<file path="config.mk">
export PLATFORM = ihp-sg13g2
export DESIGN_NAME = ram_stream_reader
export DESIGN_NICKNAME = d
export VERILOG_FILES = /design/src/rtl/dilithium_mem_pkg.sv /design/src/rtl/stream_fifo.sv /design/src/rtl/ram_stream_reader.sv
export SDC_FILE = /design/constraint.sdc
export NUM_CORES = 1
export LEC_CHECK = 0
export ABC_AREA = 1
export BUFFER_PORTS_ARGS = -buffer_cell sg13g2_buf_2
export CAP_MARGIN = 20
export CORE_ASPECT_RATIO = 0.9
export CORE_MARGIN = 18
export CORE_UTILIZATION = 40
export DETAILED_ROUTE_END_ITERATION = 12
export HOLD_SLACK_MARGIN = 0.06
export SLEW_MARGIN = 25
export SYNTH_ARGS = -nofsm -noshare
export SYNTH_HDL_FRONTEND = slang
export SYNTH_SLANG_ARGS = --single-unit
</file>
<file path="constraint.sdc">
create_clock -name clk -period 1.7 [get_ports clk]
set_clock_uncertainty 0.05 [all_clocks]
set_input_delay 0.255 -clock clk [delete_from_list [all_inputs] [get_ports clk]]
set_output_delay 0.255 -clock clk [all_outputs]
set_load 0.02 [all_outputs]
</file>
<file path="src/rtl/dilithium_mem_pkg.sv">
// Shared types and constants for the polynomial-memory access blocks.
package dilithium_mem_pkg;

  localparam int DEF_ADDR_WIDTH = 7;
  localparam int DEF_DATA_WIDTH = 64;
  localparam int POLY_WORDS     = 2 ** DEF_ADDR_WIDTH;

  typedef enum logic [1:0] {
    IDLE   = 2'd0,
    ISSUE  = 2'd1,
    DRAIN  = 2'd2,
    FINISH = 2'd3
  } rd_state_t;

  // Bits needed to hold an occupancy value in the range 0..depth.
  function automatic int cnt_width(input int depth);
    return $clog2(depth + 1);
  endfunction

endpackage

</file>
<file path="src/rtl/stream_fifo.sv">
// Small synchronous FIFO. Reset empties it; stored words are not cleared.
module stream_fifo
  import dilithium_mem_pkg::*;
#(
  parameter  int DEPTH = 4,
  parameter  int WIDTH = 64,
  localparam int CW    = cnt_width(DEPTH),
  localparam int PW    = $clog2(DEPTH)
) (
  input  logic             clk,
  input  logic             rst,
  input  logic             push_i,
  input  logic [WIDTH-1:0] wdata_i,
  input  logic             pop_i,
  output logic [WIDTH-1:0] rdata_o,
  output logic [CW-1:0]    count_o,
  output logic             full_o,
  output logic             empty_o
);

  logic [WIDTH-1:0] mem_q [DEPTH];
  logic [PW-1:0]    wr_ptr_q;
  logic [PW-1:0]    rd_ptr_q;
  logic [CW-1:0]    count_q;
  logic             do_push_s;
  logic             do_pop_s;

  function automatic logic [PW-1:0] ptr_inc(input logic [PW-1:0] p);
    if (p == PW'(DEPTH - 1)) begin
      return '0;
    end else begin
      return p + PW'(1);
    end
  endfunction

  assign do_pop_s  = pop_i && (count_q != '0);
  assign do_push_s = push_i && (count_q != CW'(DEPTH));

  // Storage write; contents need no reset because occupancy gates every read.
  always_ff @(posedge clk) begin
    if (do_push_s) begin
      mem_q[wr_ptr_q] <= wdata_i;
    end
  end

  // Pointer and occupancy tracking.
  always_ff @(posedge clk) begin
    if (rst) begin
      wr_ptr_q <= '0;
      rd_ptr_q <= '0;
      count_q  <= '0;
    end else begin
      if (do_push_s) begin
        wr_ptr_q <= ptr_inc(wr_ptr_q);
      end
      if (do_pop_s) begin
        rd_ptr_q <= ptr_inc(rd_ptr_q);
      end
      case ({do_push_s, do_pop_s})
        2'b10:   count_q <= count_q + CW'(1);
        2'b01:   count_q <= count_q - CW'(1);
        default: count_q <= count_q;
      endcase
    end
  end

  assign rdata_o = mem_q[rd_ptr_q];
  assign count_o = count_q;
  assign full_o  = (count_q == CW'(DEPTH));
  assign empty_o = (count_q == '0);

endmodule

</file>
<file path="src/rtl/ram_stream_reader.sv">
// Reads len consecutive RAM words (wrapping) and streams them out with valid/ready.
// The one-cycle RAM latency is hidden by a credit-limited output FIFO.
module ram_stream_reader
  import dilithium_mem_pkg::*;
#(
  parameter int ADDR_WIDTH = DEF_ADDR_WIDTH,
  parameter int DATA_WIDTH = DEF_DATA_WIDTH,
  parameter int FIFO_DEPTH = 4
) (
  input  logic                  clk,
  input  logic                  rst,
  input  logic                  start,
  input  logic [ADDR_WIDTH-1:0] base_addr,
  input  logic [ADDR_WIDTH:0]   len,
  output logic                  busy,
  output logic                  done,
  output logic [ADDR_WIDTH-1:0] ram_addr,
  output logic                  ram_we,
  output logic [DATA_WIDTH-1:0] ram_din,
  input  logic [DATA_WIDTH-1:0] ram_dout,
  output logic                  m_valid,
  output logic [DATA_WIDTH-1:0] m_data,
  output logic                  m_last,
  input  logic                  m_ready
);

  localparam int AW = ADDR_WIDTH;
  localparam int CW = cnt_width(FIFO_DEPTH);
  localparam int OW = CW + 1;

  rd_state_t       state_q, state_d;
  logic [AW-1:0]   ram_addr_q, ram_addr_d;
  logic            addr_new_q, addr_new_d;   // ram_addr holds an address not yet read
  logic            tag_q;                    // ram_dout carries a requested word
  logic [AW:0]     issued_q, issued_d;
  logic [AW:0]     len_q, len_d;
  logic [AW:0]     pop_cnt_q, pop_cnt_d;
  logic            busy_q, busy_d;

  logic [DATA_WIDTH-1:0] fifo_rdata_s;
  logic [CW-1:0]         fifo_count_s;
  logic                  fifo_full_s;
  logic                  fifo_empty_s;
  logic                  pop_s;
  logic [OW-1:0]         occ_s;
  logic                  credit_ok_s;

  stream_fifo #(
    .DEPTH (FIFO_DEPTH),
    .WIDTH (DATA_WIDTH)
  ) u_fifo (
    .clk     (clk),
    .rst     (rst),
    .push_i  (tag_q),
    .wdata_i (ram_dout),
    .pop_i   (pop_s),
    .rdata_o (fifo_rdata_s),
    .count_o (fifo_count_s),
    .full_o  (fifo_full_s),
    .empty_o (fifo_empty_s)
  );

  assign pop_s = m_valid && m_ready;

  // Space left after counting words buffered plus reads still in the RAM pipe.
  assign occ_s = OW'(fifo_count_s) + OW'(tag_q) + OW'(addr_new_q) - OW'(pop_s);
  assign credit_ok_s = (occ_s < OW'(FIFO_DEPTH));

  // Next-state, address and counter logic.
  always_comb begin
    state_d    = state_q;
    ram_addr_d = ram_addr_q;
    addr_new_d = 1'b0;
    issued_d   = issued_q;
    len_d      = len_q;
    busy_d     = busy_q;
    if (pop_s) begin
      pop_cnt_d = pop_cnt_q + (AW+1)'(1);
    end else begin
      pop_cnt_d = pop_cnt_q;
    end
    case (state_q)
      IDLE: begin
        if (start) begin
          len_d     = len;
          busy_d    = 1'b1;
          pop_cnt_d = '0;
          if (len != '0) begin
            state_d    = ISSUE;
            ram_addr_d = base_addr;
            addr_new_d = 1'b1;
            issued_d   = (AW+1)'(1);
          end else begin
            state_d = FINISH;
          end
        end else begin
          state_d = IDLE;
        end
      end
      ISSUE: begin
        if (issued_q == len_q) begin
          state_d = DRAIN;
        end else if (credit_ok_s) begin
          ram_addr_d = ram_addr_q + AW'(1);
          addr_new_d = 1'b1;
          issued_d   = issued_q + (AW+1)'(1);
        end else begin
          state_d = ISSUE;
        end
      end
      DRAIN: begin
        // Leave as the final word is handed over so done follows it directly.
        if (!addr_new_q && !tag_q &&
            (fifo_empty_s || ((fifo_count_s == CW'(1)) && pop_s))) begin
          state_d = FINISH;
          busy_d  = 1'b0;
        end else begin
          state_d = DRAIN;
        end
      end
      FINISH: begin
        state_d = IDLE;
        busy_d  = 1'b0;
      end
      default: begin
        state_d = IDLE;
        busy_d  = 1'b0;
      end
    endcase
  end

  // State and datapath registers; reset also drops any read in flight.
  always_ff @(posedge clk) begin
    if (rst) begin
      state_q    <= IDLE;
      ram_addr_q <= '0;
      addr_new_q <= 1'b0;
      tag_q      <= 1'b0;
      issued_q   <= '0;
      len_q      <= '0;
      pop_cnt_q  <= '0;
      busy_q     <= 1'b0;
    end else begin
      state_q    <= state_d;
      ram_addr_q <= ram_addr_d;
      addr_new_q <= addr_new_d;
      tag_q      <= addr_new_q;
      issued_q   <= issued_d;
      len_q      <= len_d;
      pop_cnt_q  <= pop_cnt_d;
      busy_q     <= busy_d;
    end
  end

  assign busy     = busy_q;
  assign done     = (state_q == FINISH);
  assign ram_addr = ram_addr_q;
  assign ram_we   = 1'b0;
  assign ram_din  = '0;
  assign m_valid  = !fifo_empty_s;
  assign m_data   = fifo_empty_s ? '0 : fifo_rdata_s;
  assign m_last   = m_valid && (pop_cnt_q == (len_q - (AW+1)'(1)));

endmodule

</file>
==> summary.txt, run 1 <==
Status
  – Status: complete, no violations

Floorplan
  – Row cnt: 65
  – Initial Utilization: between 40% and 50%
  – Total core area: 67,460 um^2
  – Die Span Y: between 200 and 300 um
  – Num tapcells: 0
  – Die Wd: ~310 um
  – # IOs: 223
  – Die area: roughly 88,000 um^2

STA
  – Fmax achieved: roughly 600 MHz
  – Worst Slack Setup Final: about 0.039 ns
  – RSZ-0062 raised after global routing: true
  – Max Slew Vio Count: 0
  – Setup violators final: 0
  – Minimum clock period: around 1.7 ns
  – Min Hold Slack: 0.1179 ns
  – Final period util: a little over nine tenths
  – Slew HR: between 80% and 90%
  – Max-fanout violation count: 0
  – Worst Tran Pin Value: 0.2832 ns
  – Final Hold Viols: 0

Setup path
  – R2R Setup Slk: 0.17 ns
  – Slowest cell on crit path: dfrbpq_2
  – Crit end category: primary output
  – Startpoint class of the critical path: flip-flop
  – Worst Path Required: between 1 and 1.5 ns
  – Worst setup path end: m_last
  – Critical path type: flip-flop to primary output
  – R2R Path Start: u_fifo.count_o[0]
  – WP data arrival: approximately 1.4 ns
  – Worst Path Max Fanout: 4
  – Setup crit start: len_q[0]
  – FF-to-FF path depth: 13
  – Max incr delay on CP: between 0.15 and 0.2 ns
  – Cell Chain, Critical Path: nor2_2, nand3_1, buf_4, buf_1, buf_1, nor2_1, nand2_2, a21oi_1, nor3_2, nand3_1, nor2_2, buf_8
  – Reg2reg end: issued_q[5]

Routing
  – Vias: between 10,000 and 15,000
  – Metal4 routed WL: 602 um
  – Initial DRC count: 481
  – Avg Vias per Cell: approximately 5.2
  – First-pass detailed-route iteration total: 5
  – Routed WL: between 50,000 and 60,000 um
  – Drt drc: 0
  – Metal2 wire length: 30,740 um
  – Final ANT Viol Nets: 0
  – Metal3 wire length: roughly 23,000 um
  – Wire length per cell: about 22 um

Yosys
  – Syn Inst Count: 1,815
  – Sequential fraction of the synthesis area: a little over half
  – Post-synthesis mux area share: 0%
  – Post-synthesis simple-gate area fraction: between 10% and 20%
  – Yosys warns: 1
  – Post-synthesis compound-gate area fraction: between 15 and 20%
  – Xor/xnor share of the synthesized area: roughly 1.0%
  – Post-synth cell types: 30
  – Mapped Area: 27,280 um^2
  – Largest family of logic cells by synthesized area: simple AND/OR/NAND/NOR gates
  – Synthesis-stage register bit count: 301
  – Synthesized area per cell: ~15 um^2

Finish
  – Area of the multi-input gates: about 10,000 um^2
  – Fill cell count: about 4,000
  – Antenna fix cells: 0
  – P&R area growth vs syn: 25.09%
  – Share of cells above drive strength 1: 13.31%
  – Final net count: roughly 2,500
  – Register Area: approximately 15,000 um^2

Placed design
  – Port Buf Inserts: 157
  – Detailed placer's ending HPWL: roughly 42,000 um
  – Final Wtd Congestion: approximately 0.52
  – Pre-CTS WS: 0.1302 ns

Global routing
  – Initial antenna violation count: 0
  – Total track usage: slightly below 8%
  – Largest net degree at the start of global routing: 9
  – First-pass GRT wire length: around 85,000 um
  – Total gr overflow: 0
  – Number of global-route vias before repair: between 10,000 and 15,000

Pwr
  – VDD IR max: 17.30 mV
  – Leakage power: ~2300 nW
  – Power Density: ~680 nW/um^2

Clock tree
  – Clk buf depth: 3
  – Htree depth: 3
  – Clock Latency Late Sink: ~0.31 ns
  – TritonCTS buffer count: 47
  – Clk sink count: 301
  – Clock transition at path regs: approximately 0.02 ns
  – CTS root buf: buf_8
  – CTS tree: done

Flow run
  – Max cap viols: 0

Min path
  – Worst Hold Depth: 3
  – HP Class: input pin to flip-flop
power breakdown:
part           internal [mW]  switching [mW]
combinational           2.18            2.91
sequential              11.7           0.601
clock                   3.84            2.07
total                   17.7            5.58
timing repair:
| item | 4_1_cts | 5_1_grt |
|---|---|---|
| pin swaps | 5 | 10 |
| endpoints found under the setup margin | 64 | 97 |
| hold buffers | 5 | 0 |
| hold endpoints to repair | 5 | 0 |
| resized for setup | 26 | 49 |
| setup buffers | 8 | 16 |
layout make-up:
class	count	area share, %
Timing Repair Buffer	398	10.78
Inverter	171	2.770
Tie cell	366	7.784
Clock buffer	50	6.008
Sequential cell	301	43.24
Multi-Input combinational cell	1155	29.41
worst min path at each step:
| stage | startpoint | to | slack [ns] |
|---|---|---|---|
| floorplan | u_fifo.mem_q[0][10] | u_fifo.mem_q[0][10] | 0.22 |
| global placement | u_fifo.mem_q[1][40] | u_fifo.mem_q[1][40] | 0.23 |
| detailed placement | u_fifo.mem_q[1][10] | u_fifo.mem_q[1][10] | 0.23 |
| CTS | len[5] | len_q[5] | 0.08 |
| global route | len[5] | len_q[5] | 0.08 |
| finish | len[5] | len_q[5] | 0.12 |
per-layer routing:
layer	vias to the layer above	track usage (%)	share of wire (%)
Metal1	6968	-	-
Metal2	5673	19.79	56
Metal3	128	12.35	42
Metal4	0	0.02901	1.1
Metal5	-	0	0
through the flow:
stage | power, mW | instance area [um^2] | utilization (%) | TNS (ns) | cells
after floorplan | 15.41 | 29920 | - | 0 | 2179
final | 23.27 | 34130 | 50.59 | 0 | 2441
after global routing | 24.36 | 34130 | 50.59 | -0.1157 | 2441
after global placement | 17.12 | 31530 | 46.75 | 0 | 2362
after detailed placement | 17.22 | 31530 | 46.75 | 0 | 2362
after CTS | 23.28 | 33790 | 50.08 | -0.02078 | 2425
layout by cell type (no fill, tap or decap), types with 6 or more instances in the layout:
cell type  netlist  layout
tielo            1      65
nand2b_1       130     130
nand3_1         85      85
nor2b_1         13      13
a21oi_2          0       6
dfrbpq_1       301     295
buf_4           16      27
a21oi_1        166     160
buf_16           0      40
buf_8            3      21
o21ai_1        342     342
inv_1          170     165
buf_1          120     151
tiehi            1     301
xnor2_1         17      17
nor2_1          46      44
dfrbpq_2         0       6
nand2_1        313     312
nor3_1          18      17
buf_2           47     204
cells by family after synthesis:
kind of cell    after synthesis
other cells                   2
compound gates              509
simple gates                627
flops                       301
buf+inv                     357
xor+xnor                     19
critical path, delay by kind of cell (launching register included):
kind	cells	cell delay [ns]
and+or+nand+nor	7	0.45
buffers and inverters	4	0.32
DFF	1	0.18
AOI/OAI and AO/OA	1	0.10
sequential cells by signal, indices dropped and copies added (netlist names), named ones only:
name and cells:
addr_new_q 1, u_fifo.mem_q 256, tag_q 1, u_fifo.count_o 3
state_q 2, busy 1, u_fifo.wr_ptr_q 2, issued_q 8
ram_addr 7, len_q 8, pop_cnt_q 8, u_fifo.rd_ptr_q 2
synth_stat cells:
cell type / number / share of area (%)
tiehi: 1 / 0.027
nand2b_2: 1 / 0.053
nand2b_1: 130 / 4.3
nor2_1: 46 / 1.2
xor2_1: 2 / 0.11
and3_1: 1 / 0.047
nor2b_2: 2 / 0.093
nor4_1: 2 / 0.080
buf_1: 120 / 3.2
nand2_2: 4 / 0.16
and2_1: 4 / 0.13
tielo: 1 / 0.027
nand3_1: 85 / 2.8
nor2b_1: 13 / 0.43
nor3_1: 18 / 0.60
dfrbpq_1: 301 / 54
xnor2_1: 17 / 0.90
a22oi_1: 1 / 0.040
a21oi_1: 166 / 5.5
buf_2: 47 / 1.6
nand2_1: 313 / 8.3
buf_4: 16 / 0.85
nor2_2: 3 / 0.12
o21ai_1: 342 / 11
nand4_1: 3 / 0.12
nand3b_1: 1 / 0.047
inv_2: 1 / 0.027
buf_8: 3 / 0.26
inv_1: 170 / 3.4
nor4_2: 1 / 0.080
Power figures use the tool's default switching activity.
==> run 2: changes to the inputs <==
--- a/config.mk
+++ b/config.mk
@@ -11,8 +11,10 @@
 export CORE_ASPECT_RATIO = 0.9
 export CORE_MARGIN = 18
 export CORE_UTILIZATION = 40
+export CTS_BUF_LIST = sg13g2_buf_4 sg13g2_buf_8 sg13g2_buf_16
 export DETAILED_ROUTE_END_ITERATION = 12
 export HOLD_SLACK_MARGIN = 0.06
+export MAX_ROUTING_LAYER = Metal4
 export SLEW_MARGIN = 25
 export SYNTH_ARGS = -nofsm -noshare
 export SYNTH_HDL_FRONTEND = slang
==> run 2 against run 1 <==
Compared with the run above: critical path depth unchanged; combinational power about the same; die area unchanged; design area about the same; routed wire length increased by 0.15%; total power about the same; clock power about the same; core utilization about the same; hold slack improved by 0.0011 ns; first-iteration DRC count increased by 3.7%; maximum frequency increased by 0.19%; critical path type unchanged; critical endpoint unchanged.
==> summary.txt, run 2 (synthesized netlist as in run 1, its figures left out) <==
Finish
  – Max reg flops: ~260
  – P&R area growth vs syn: 25.07%
  – Final net count: 2,523
  – Share of cells above drive strength 1: approximately an eighth
  – Top reg by flops: u_fifo.mem_q
  – Antenna fix cells: 0
  – Most common cell after layout, fill and taps aside: o21ai_1
  – Non-Filler Instances: ~2,400
  – Commonest cells after routing, fill and taps aside: 342 x o21ai_1, 312 x nand2_1, 301 x tiehi

Floorplan
  – Die area: roughly 88,000 um^2
  – Die Wd: around 310 um
  – Initial Utilization: between 40% and 50%
  – Die Span Y: around 280 um
  – # IOs: roughly 220
  – Row cnt: 65
  – Num tapcells: 0
  – Total core area: around 67,000 um^2

Pwr
  – VDD IR max: around 17 mV
  – Leakage power: approximately 2300 nW
  – Power Density: approximately 680 nW/um^2
  – Design Power: 23.26 mW

Placed design
  – Inst Count DP: 2,362
  – Detailed placer's ending HPWL: ~42,000 um
  – Port Buf Inserts: between 150 and 200
  – Final Wtd Congestion: 0.6443

Clock tree
  – CTS root buf: buf_8
  – Clk sink count: roughly 300
  – CTS tree: done
  – TritonCTS buffer count: 47
  – Htree depth: 3
  – Clock Latency Late Sink: 0.31 ns
  – Clock transition at path regs: approximately 0.02 ns
  – Clk buf depth: 3

STA
  – Max Slew Vio Count: 0
  – Max-fanout violation count: 0
  – Final period util: roughly 97%
  – Setup violators final: 0
  – Slew HR: 88.75%
  – RSZ-0062 raised after global routing: true
  – Minimum clock period: 1.657 ns
  – Sum Neg Setup Slack: 0 ns
  – Worst Tran Pin Value: about 0.28 ns
  – Fmax achieved: approximately 600 MHz
  – Final Hold Viols: 0

Status
  – Status: complete, no violations

Global routing
  – Top Usage Layer GRT: Metal2
  – Metal4 Use GR: 0.02901%
  – First-pass GRT wire length: ~85,000 um
  – Total track usage: a little over a tenth
  – Total gr overflow: 0
  – Metal3 track demand over resource: 12.37%
  – Global routing Metal2 resource utilization: between 10% and 20%
  – Initial antenna violation count: 0
  – Largest net degree at the start of global routing: 9
  – Number of global-route vias before repair: roughly 13,000

Routing
  – Metal4 routed WL: ~580 um
  – Wire length per cell: ~22 um
  – Final ANT Viol Nets: 0
  – Metal3 wire length: approximately 23,000 um
  – Metal2 wire length: approximately 30,000 um
  – Routed WL: around 55,000 um
  – Drt drc: 0
  – Vias: approximately 13,000
  – Initial DRC count: around 500
  – First-pass detailed-route iteration total: 5
  – Avg Vias per Cell: roughly 5.2

Setup path
  – Cell Chain, Critical Path: nor2_2, nand3_1, buf_4, buf_1, buf_1, nor2_1, nand2_2, a21oi_1, nor3_2, nand3_1, nor2_2, buf_8
  – Worst Path Max Fanout: 4
  – CP bufs+invs: 4
  – Worst Path Required: 1.39 ns
  – Startpoint class of the critical path: flip-flop
  – Max incr delay on CP: 0.18 ns
  – Crit end category: primary output
  – Critical path type: flip-flop to primary output
  – R2R Setup Slk: approximately 0.17 ns
  – Slowest cell on crit path: dfrbpq_2
  – Critical path's top delay family: simple AND/OR/NAND/NOR gates
  – WP data arrival: ~1.4 ns

Flow run
  – Max cap viols: 0

Min path
  – HP Class: input pin to flip-flop
[run 2: changes by cell type in the layout (fill, tap and decap cells not counted)]
cell / previous run / this run
buf_4: 27 / 26
buf_2: 204 / 205
[run 2: routing by layer]
| layer | up-vias | share of wire (%) |
|---|---|---|
| Metal5 | - | 0 |
| Metal4 | 0 | 1.1 |
| Metal3 | 112 | 42 |
| Metal2 | 5653 | 57 |
| Metal1 | 6966 | - |
[run 2: final timing paths]
| check | startpoint | endpoint | cells after the start |
|---|---|---|---|
| worst min-delay path | len[5] | len_q[5] | 3 |
| worst max-delay path | len_q[0] | m_last | 12 |
| worst min register to register | u_fifo.mem_q[1][12] | u_fifo.mem_q[1][12] | 2 |
| worst max register to register | u_fifo.count_o[0] | issued_q[5] | 13 |
[run 2: layout make-up]
| type | instances | area [um^2] |
|---|---|---|
| Fill cell | 3952 | 33340 |
| Sequential cell | 301 | 14760 |
| Multi-Input combinational cell | 1155 | 10040 |
| Timing Repair Buffer | 398 | 3674 |
| Tie cell | 366 | 2656 |
| Clock buffer | 50 | 2050 |
| Inverter | 171 | 945.3 |
[run 2: stage by stage]
stage | hold slack, ns | worst slack, ns | utilization [%] | cell area [um^2]
2_1_floorplan | 0.2154 | 0.4023 | - | 29920
3_3_place_gp | 0.2253 | 0.1478 | 46.75 | 31530
3_5_place_dp | 0.2288 | 0.1302 | 46.75 | 31530
4_1_cts | 0.07788 | -0.02078 | 50.08 | 33790
5_1_grt | 0.08230 | -0.1157 | 50.58 | 34120
6_report | 0.1190 | 0.04259 | 50.58 | 34120
[run 2: worst reg2reg max path, stage delays in order (launching register included)]
cell,delay [ns]
dfrbpq_1,0.22
nor2_2,0.12
nand2_2,0.09
buf_2,0.09
buf_1,0.11
nand2_2,0.08
a21oi_1,0.07
nor2_1,0.06
nor2b_1,0.05
nand2b_2,0.05
buf_2,0.08
buf_1,0.14
nand3_1,0.10
a21oi_1,0.09
[run 2: repair_timing]
| item | CTS | global route |
|---|---|---|
| resized for setup | 26 | 48 |
| endpoints found under the hold margin | 5 | 0 |
| pin swaps | 5 | 10 |
| hold buffers | 5 | 0 |
| endpoints found under the setup margin | 64 | 96 |
| setup buffers | 8 | 16 |
[run 2: power by group]
group          internal (mW)  switching, mW  total, mW
Clock                   3.84           2.06       5.89
Sequential              11.7          0.605       12.3
Combinational           2.18           2.90       5.08
==> run 3: changes to the inputs <==
--- a/config.mk
+++ b/config.mk
@@ -13,9 +13,10 @@
 export CORE_UTILIZATION = 40
 export CTS_BUF_LIST = sg13g2_buf_4 sg13g2_buf_8 sg13g2_buf_16
 export DETAILED_ROUTE_END_ITERATION = 12
-export HOLD_SLACK_MARGIN = 0.06
 export MAX_ROUTING_LAYER = Metal4
 export SLEW_MARGIN = 25
 export SYNTH_ARGS = -nofsm -noshare
 export SYNTH_HDL_FRONTEND = slang
+export SYNTH_HIERARCHICAL = 1
 export SYNTH_SLANG_ARGS = --single-unit
+export TNS_END_PERCENT = 1
==> run 3 against run 2 <==
Compared with the run above: design area decreased by 1.3%; core utilization down 0.82 points; non-clock buffer count is 32 lower; count of clock-buffer cells in the layout stayed put; maximum frequency grew 0.77%; area after synthesis up 0.55%; sequential power rose by 3%; sequential share of layout area rose by 0.56 points; worst setup slack improved by 0.013 ns; clock power barely moved; final cell count shrank 3.4%; critical endpoint unchanged; largest cell class unchanged; highest routed layer unchanged.
==> summary.txt, run 3 <==
Status
  – Status: complete, no violations

Floorplan
  – Die Span Y: approximately 280 um
  – Total core area: just under 70,000 um^2
  – Num tapcells: 0
  – Row cnt: 65
  – Die area: just under 90,000 um^2
  – Initial Utilization: between 40% and 50%
  – Die Wd: 312.0 um
  – # IOs: 223

Setup path
  – Critical path type: flip-flop to primary output
  – R2R Setup Slk: between 0.2 and 0.25 ns
  – FF-to-FF path depth: 16
  – R2R Path Start: u_fifo/count_o[1]
  – Worst setup path end: m_last
  – Startpoint class of the critical path: flip-flop
  – Crit end category: primary output
  – Reg2reg end: ram_addr[3]
  – Setup crit start: len_q[0]
  – Worst Path Max Fanout: 2
  – Worst Path Required: ~1.4 ns
  – WP data arrival: 1.34 ns

Global routing
  – Total gr overflow: 0
  – Total track usage: ~11%
  – First-pass GRT wire length: around 84,000 um
  – Number of global-route vias before repair: about 13,000
  – Largest net degree at the start of global routing: 9
  – Initial antenna violation count: 0

Clock tree
  – Hold_buf cts: 0
  – TritonCTS buffer count: 47
  – Clk buf depth: 3
  – CTS tree: done
  – Clock Latency Late Sink: between 0.3 and 0.4 ns
  – Clk sink count: between 300 and 400
  – Htree depth: 3
  – Clock transition at path regs: around 0.03 ns
  – CTS root buf: buf_8

Finish
  – Non-Filler Instances: 2,359
  – Most common cell after layout, fill and taps aside: nand2_1
  – Share of cells above drive strength 1: approximately 15%
  – Area of the multi-input gates: slightly above 10,000 um^2
  – Max reg flops: between 200 and 300
  – P&R area growth vs syn: 22.81%
  – Antenna fix cells: 0
  – Fill cell count: 3,994
  – Final Cell Area: between 30,000 and 40,000 um^2
  – Commonest cells after routing, fill and taps aside: 440 x nand2_1, 301 x tiehi, 294 x dfrbpq_1
  – Top reg by flops: u_fifo/mem_q
  – Final net count: 2,441
  – Register Area: approximately 15,000 um^2

STA
  – Min Hold Slack: roughly 0.07 ns
  – Max-fanout violation count: 0
  – Worst Slack Setup Final: 0.05518 ns
  – Slew HR: 82.93%
  – Setup violators final: 0
  – Fmax achieved: 608.0 MHz
  – RSZ-0062 raised after global routing: true
  – Final period util: 96.75%
  – Minimum clock period: about 1.6 ns
  – Final Hold Viols: 0
  – Worst Tran Pin Value: approximately 0.43 ns
  – Max Slew Vio Count: 0

Routing
  – Wire length per cell: about 23 um
  – Initial DRC count: about 470
  – Avg Vias per Cell: about 5.3
  – Vias: around 12,000
  – First-pass detailed-route iteration total: 5
  – Drt drc: 0
  – Routed WL: between 50,000 and 60,000 um
  – Final ANT Viol Nets: 0

Placed design
  – Detailed placer's ending HPWL: about 42,000 um
  – Port Buf Inserts: around 160
  – Cell area after placement: 31,190 um^2
  – Inst Count DP: 2,300
  – Pre-CTS WS: 0.1377 ns
  – Final Wtd Congestion: ~0.66

Pwr
  – Power Density: roughly 710 nW/um^2
  – VDD IR max: ~48 mV
  – Design Power: approximately 24 mW
  – Leakage power: 2318 nW

Yosys
  – Mapped Area: roughly 27,000 um^2
  – Syn Inst Count: 1,760
  – Synthesized area per cell: 15.58 um^2
  – Yosys warns: 4

Flow run
  – Max cap viols: 0

Min path
  – Worst Hold Depth: 3
  – HP Class: input pin to flip-flop
[run 3: final cells by class]
type                            instances  area share (%)
Timing Repair Buffer                  366           10.33
Tie cell                              366           7.886
Inverter                              112           1.864
Sequential cell                       301           43.81
Multi-Input combinational cell       1164           30.02
Clock buffer                           50           6.087
[run 3: repair_timing]
action / CTS / global route
setup buffers: 7 / 2
pin swaps: 6 / 12
resized for setup: 43 / 62
endpoints found under the setup margin: 64 / 58
[run 3: worst min-delay path by stage]
stage / slack (ns) / from / endpoint
2_1_floorplan: 0.22 / u_fifo/mem_q[0][0] / u_fifo/mem_q[0][0]
3_3_place_gp: 0.23 / u_fifo/mem_q[0][58] / u_fifo/mem_q[0][58]
3_5_place_dp: 0.23 / u_fifo/mem_q[3][9] / u_fifo/mem_q[3][9]
4_1_cts: 0.04 / len[6] / len_q[6]
5_1_grt: 0.03 / len[6] / len_q[6]
6_report: 0.07 / len[4] / len_q[4]
[run 3: power breakdown]
group | internal (mW) | switching, mW | total [mW]
registers | 12.0 | 0.720 | 12.7
clock network | 3.84 | 2.09 | 5.92
logic | 2.36 | 2.92 | 5.28
total | 18.2 | 5.73 | 23.9
[run 3: metrics by stage]
stage	setup TNS, ns	util, %
after floorplan	0	-
after global placement	0	46.07
after detailed placement	0	46.07
after CTS	-0.03945	49.34
after global routing	-0.6063	49.76
final	0	49.76
[run 3: per-layer routing]
metal   wire length [um]  GRT usage, %
Metal5                 0             -
Metal2             29140         18.72
Metal4               581             0
Metal3             24240         12.92
[run 3: worst max-delay path: stages, from the launching register on]
cell and delay, ns:
dfrbpq_2 0.18, nor2_2 0.06, nand3_1 0.12, nor2_2 0.09, nand2_2 0.06, nor2_2 0.07, buf_2 0.09, nand3b_1 0.07
nand3_1 0.09, nor2_2 0.10, buf_8 0.10
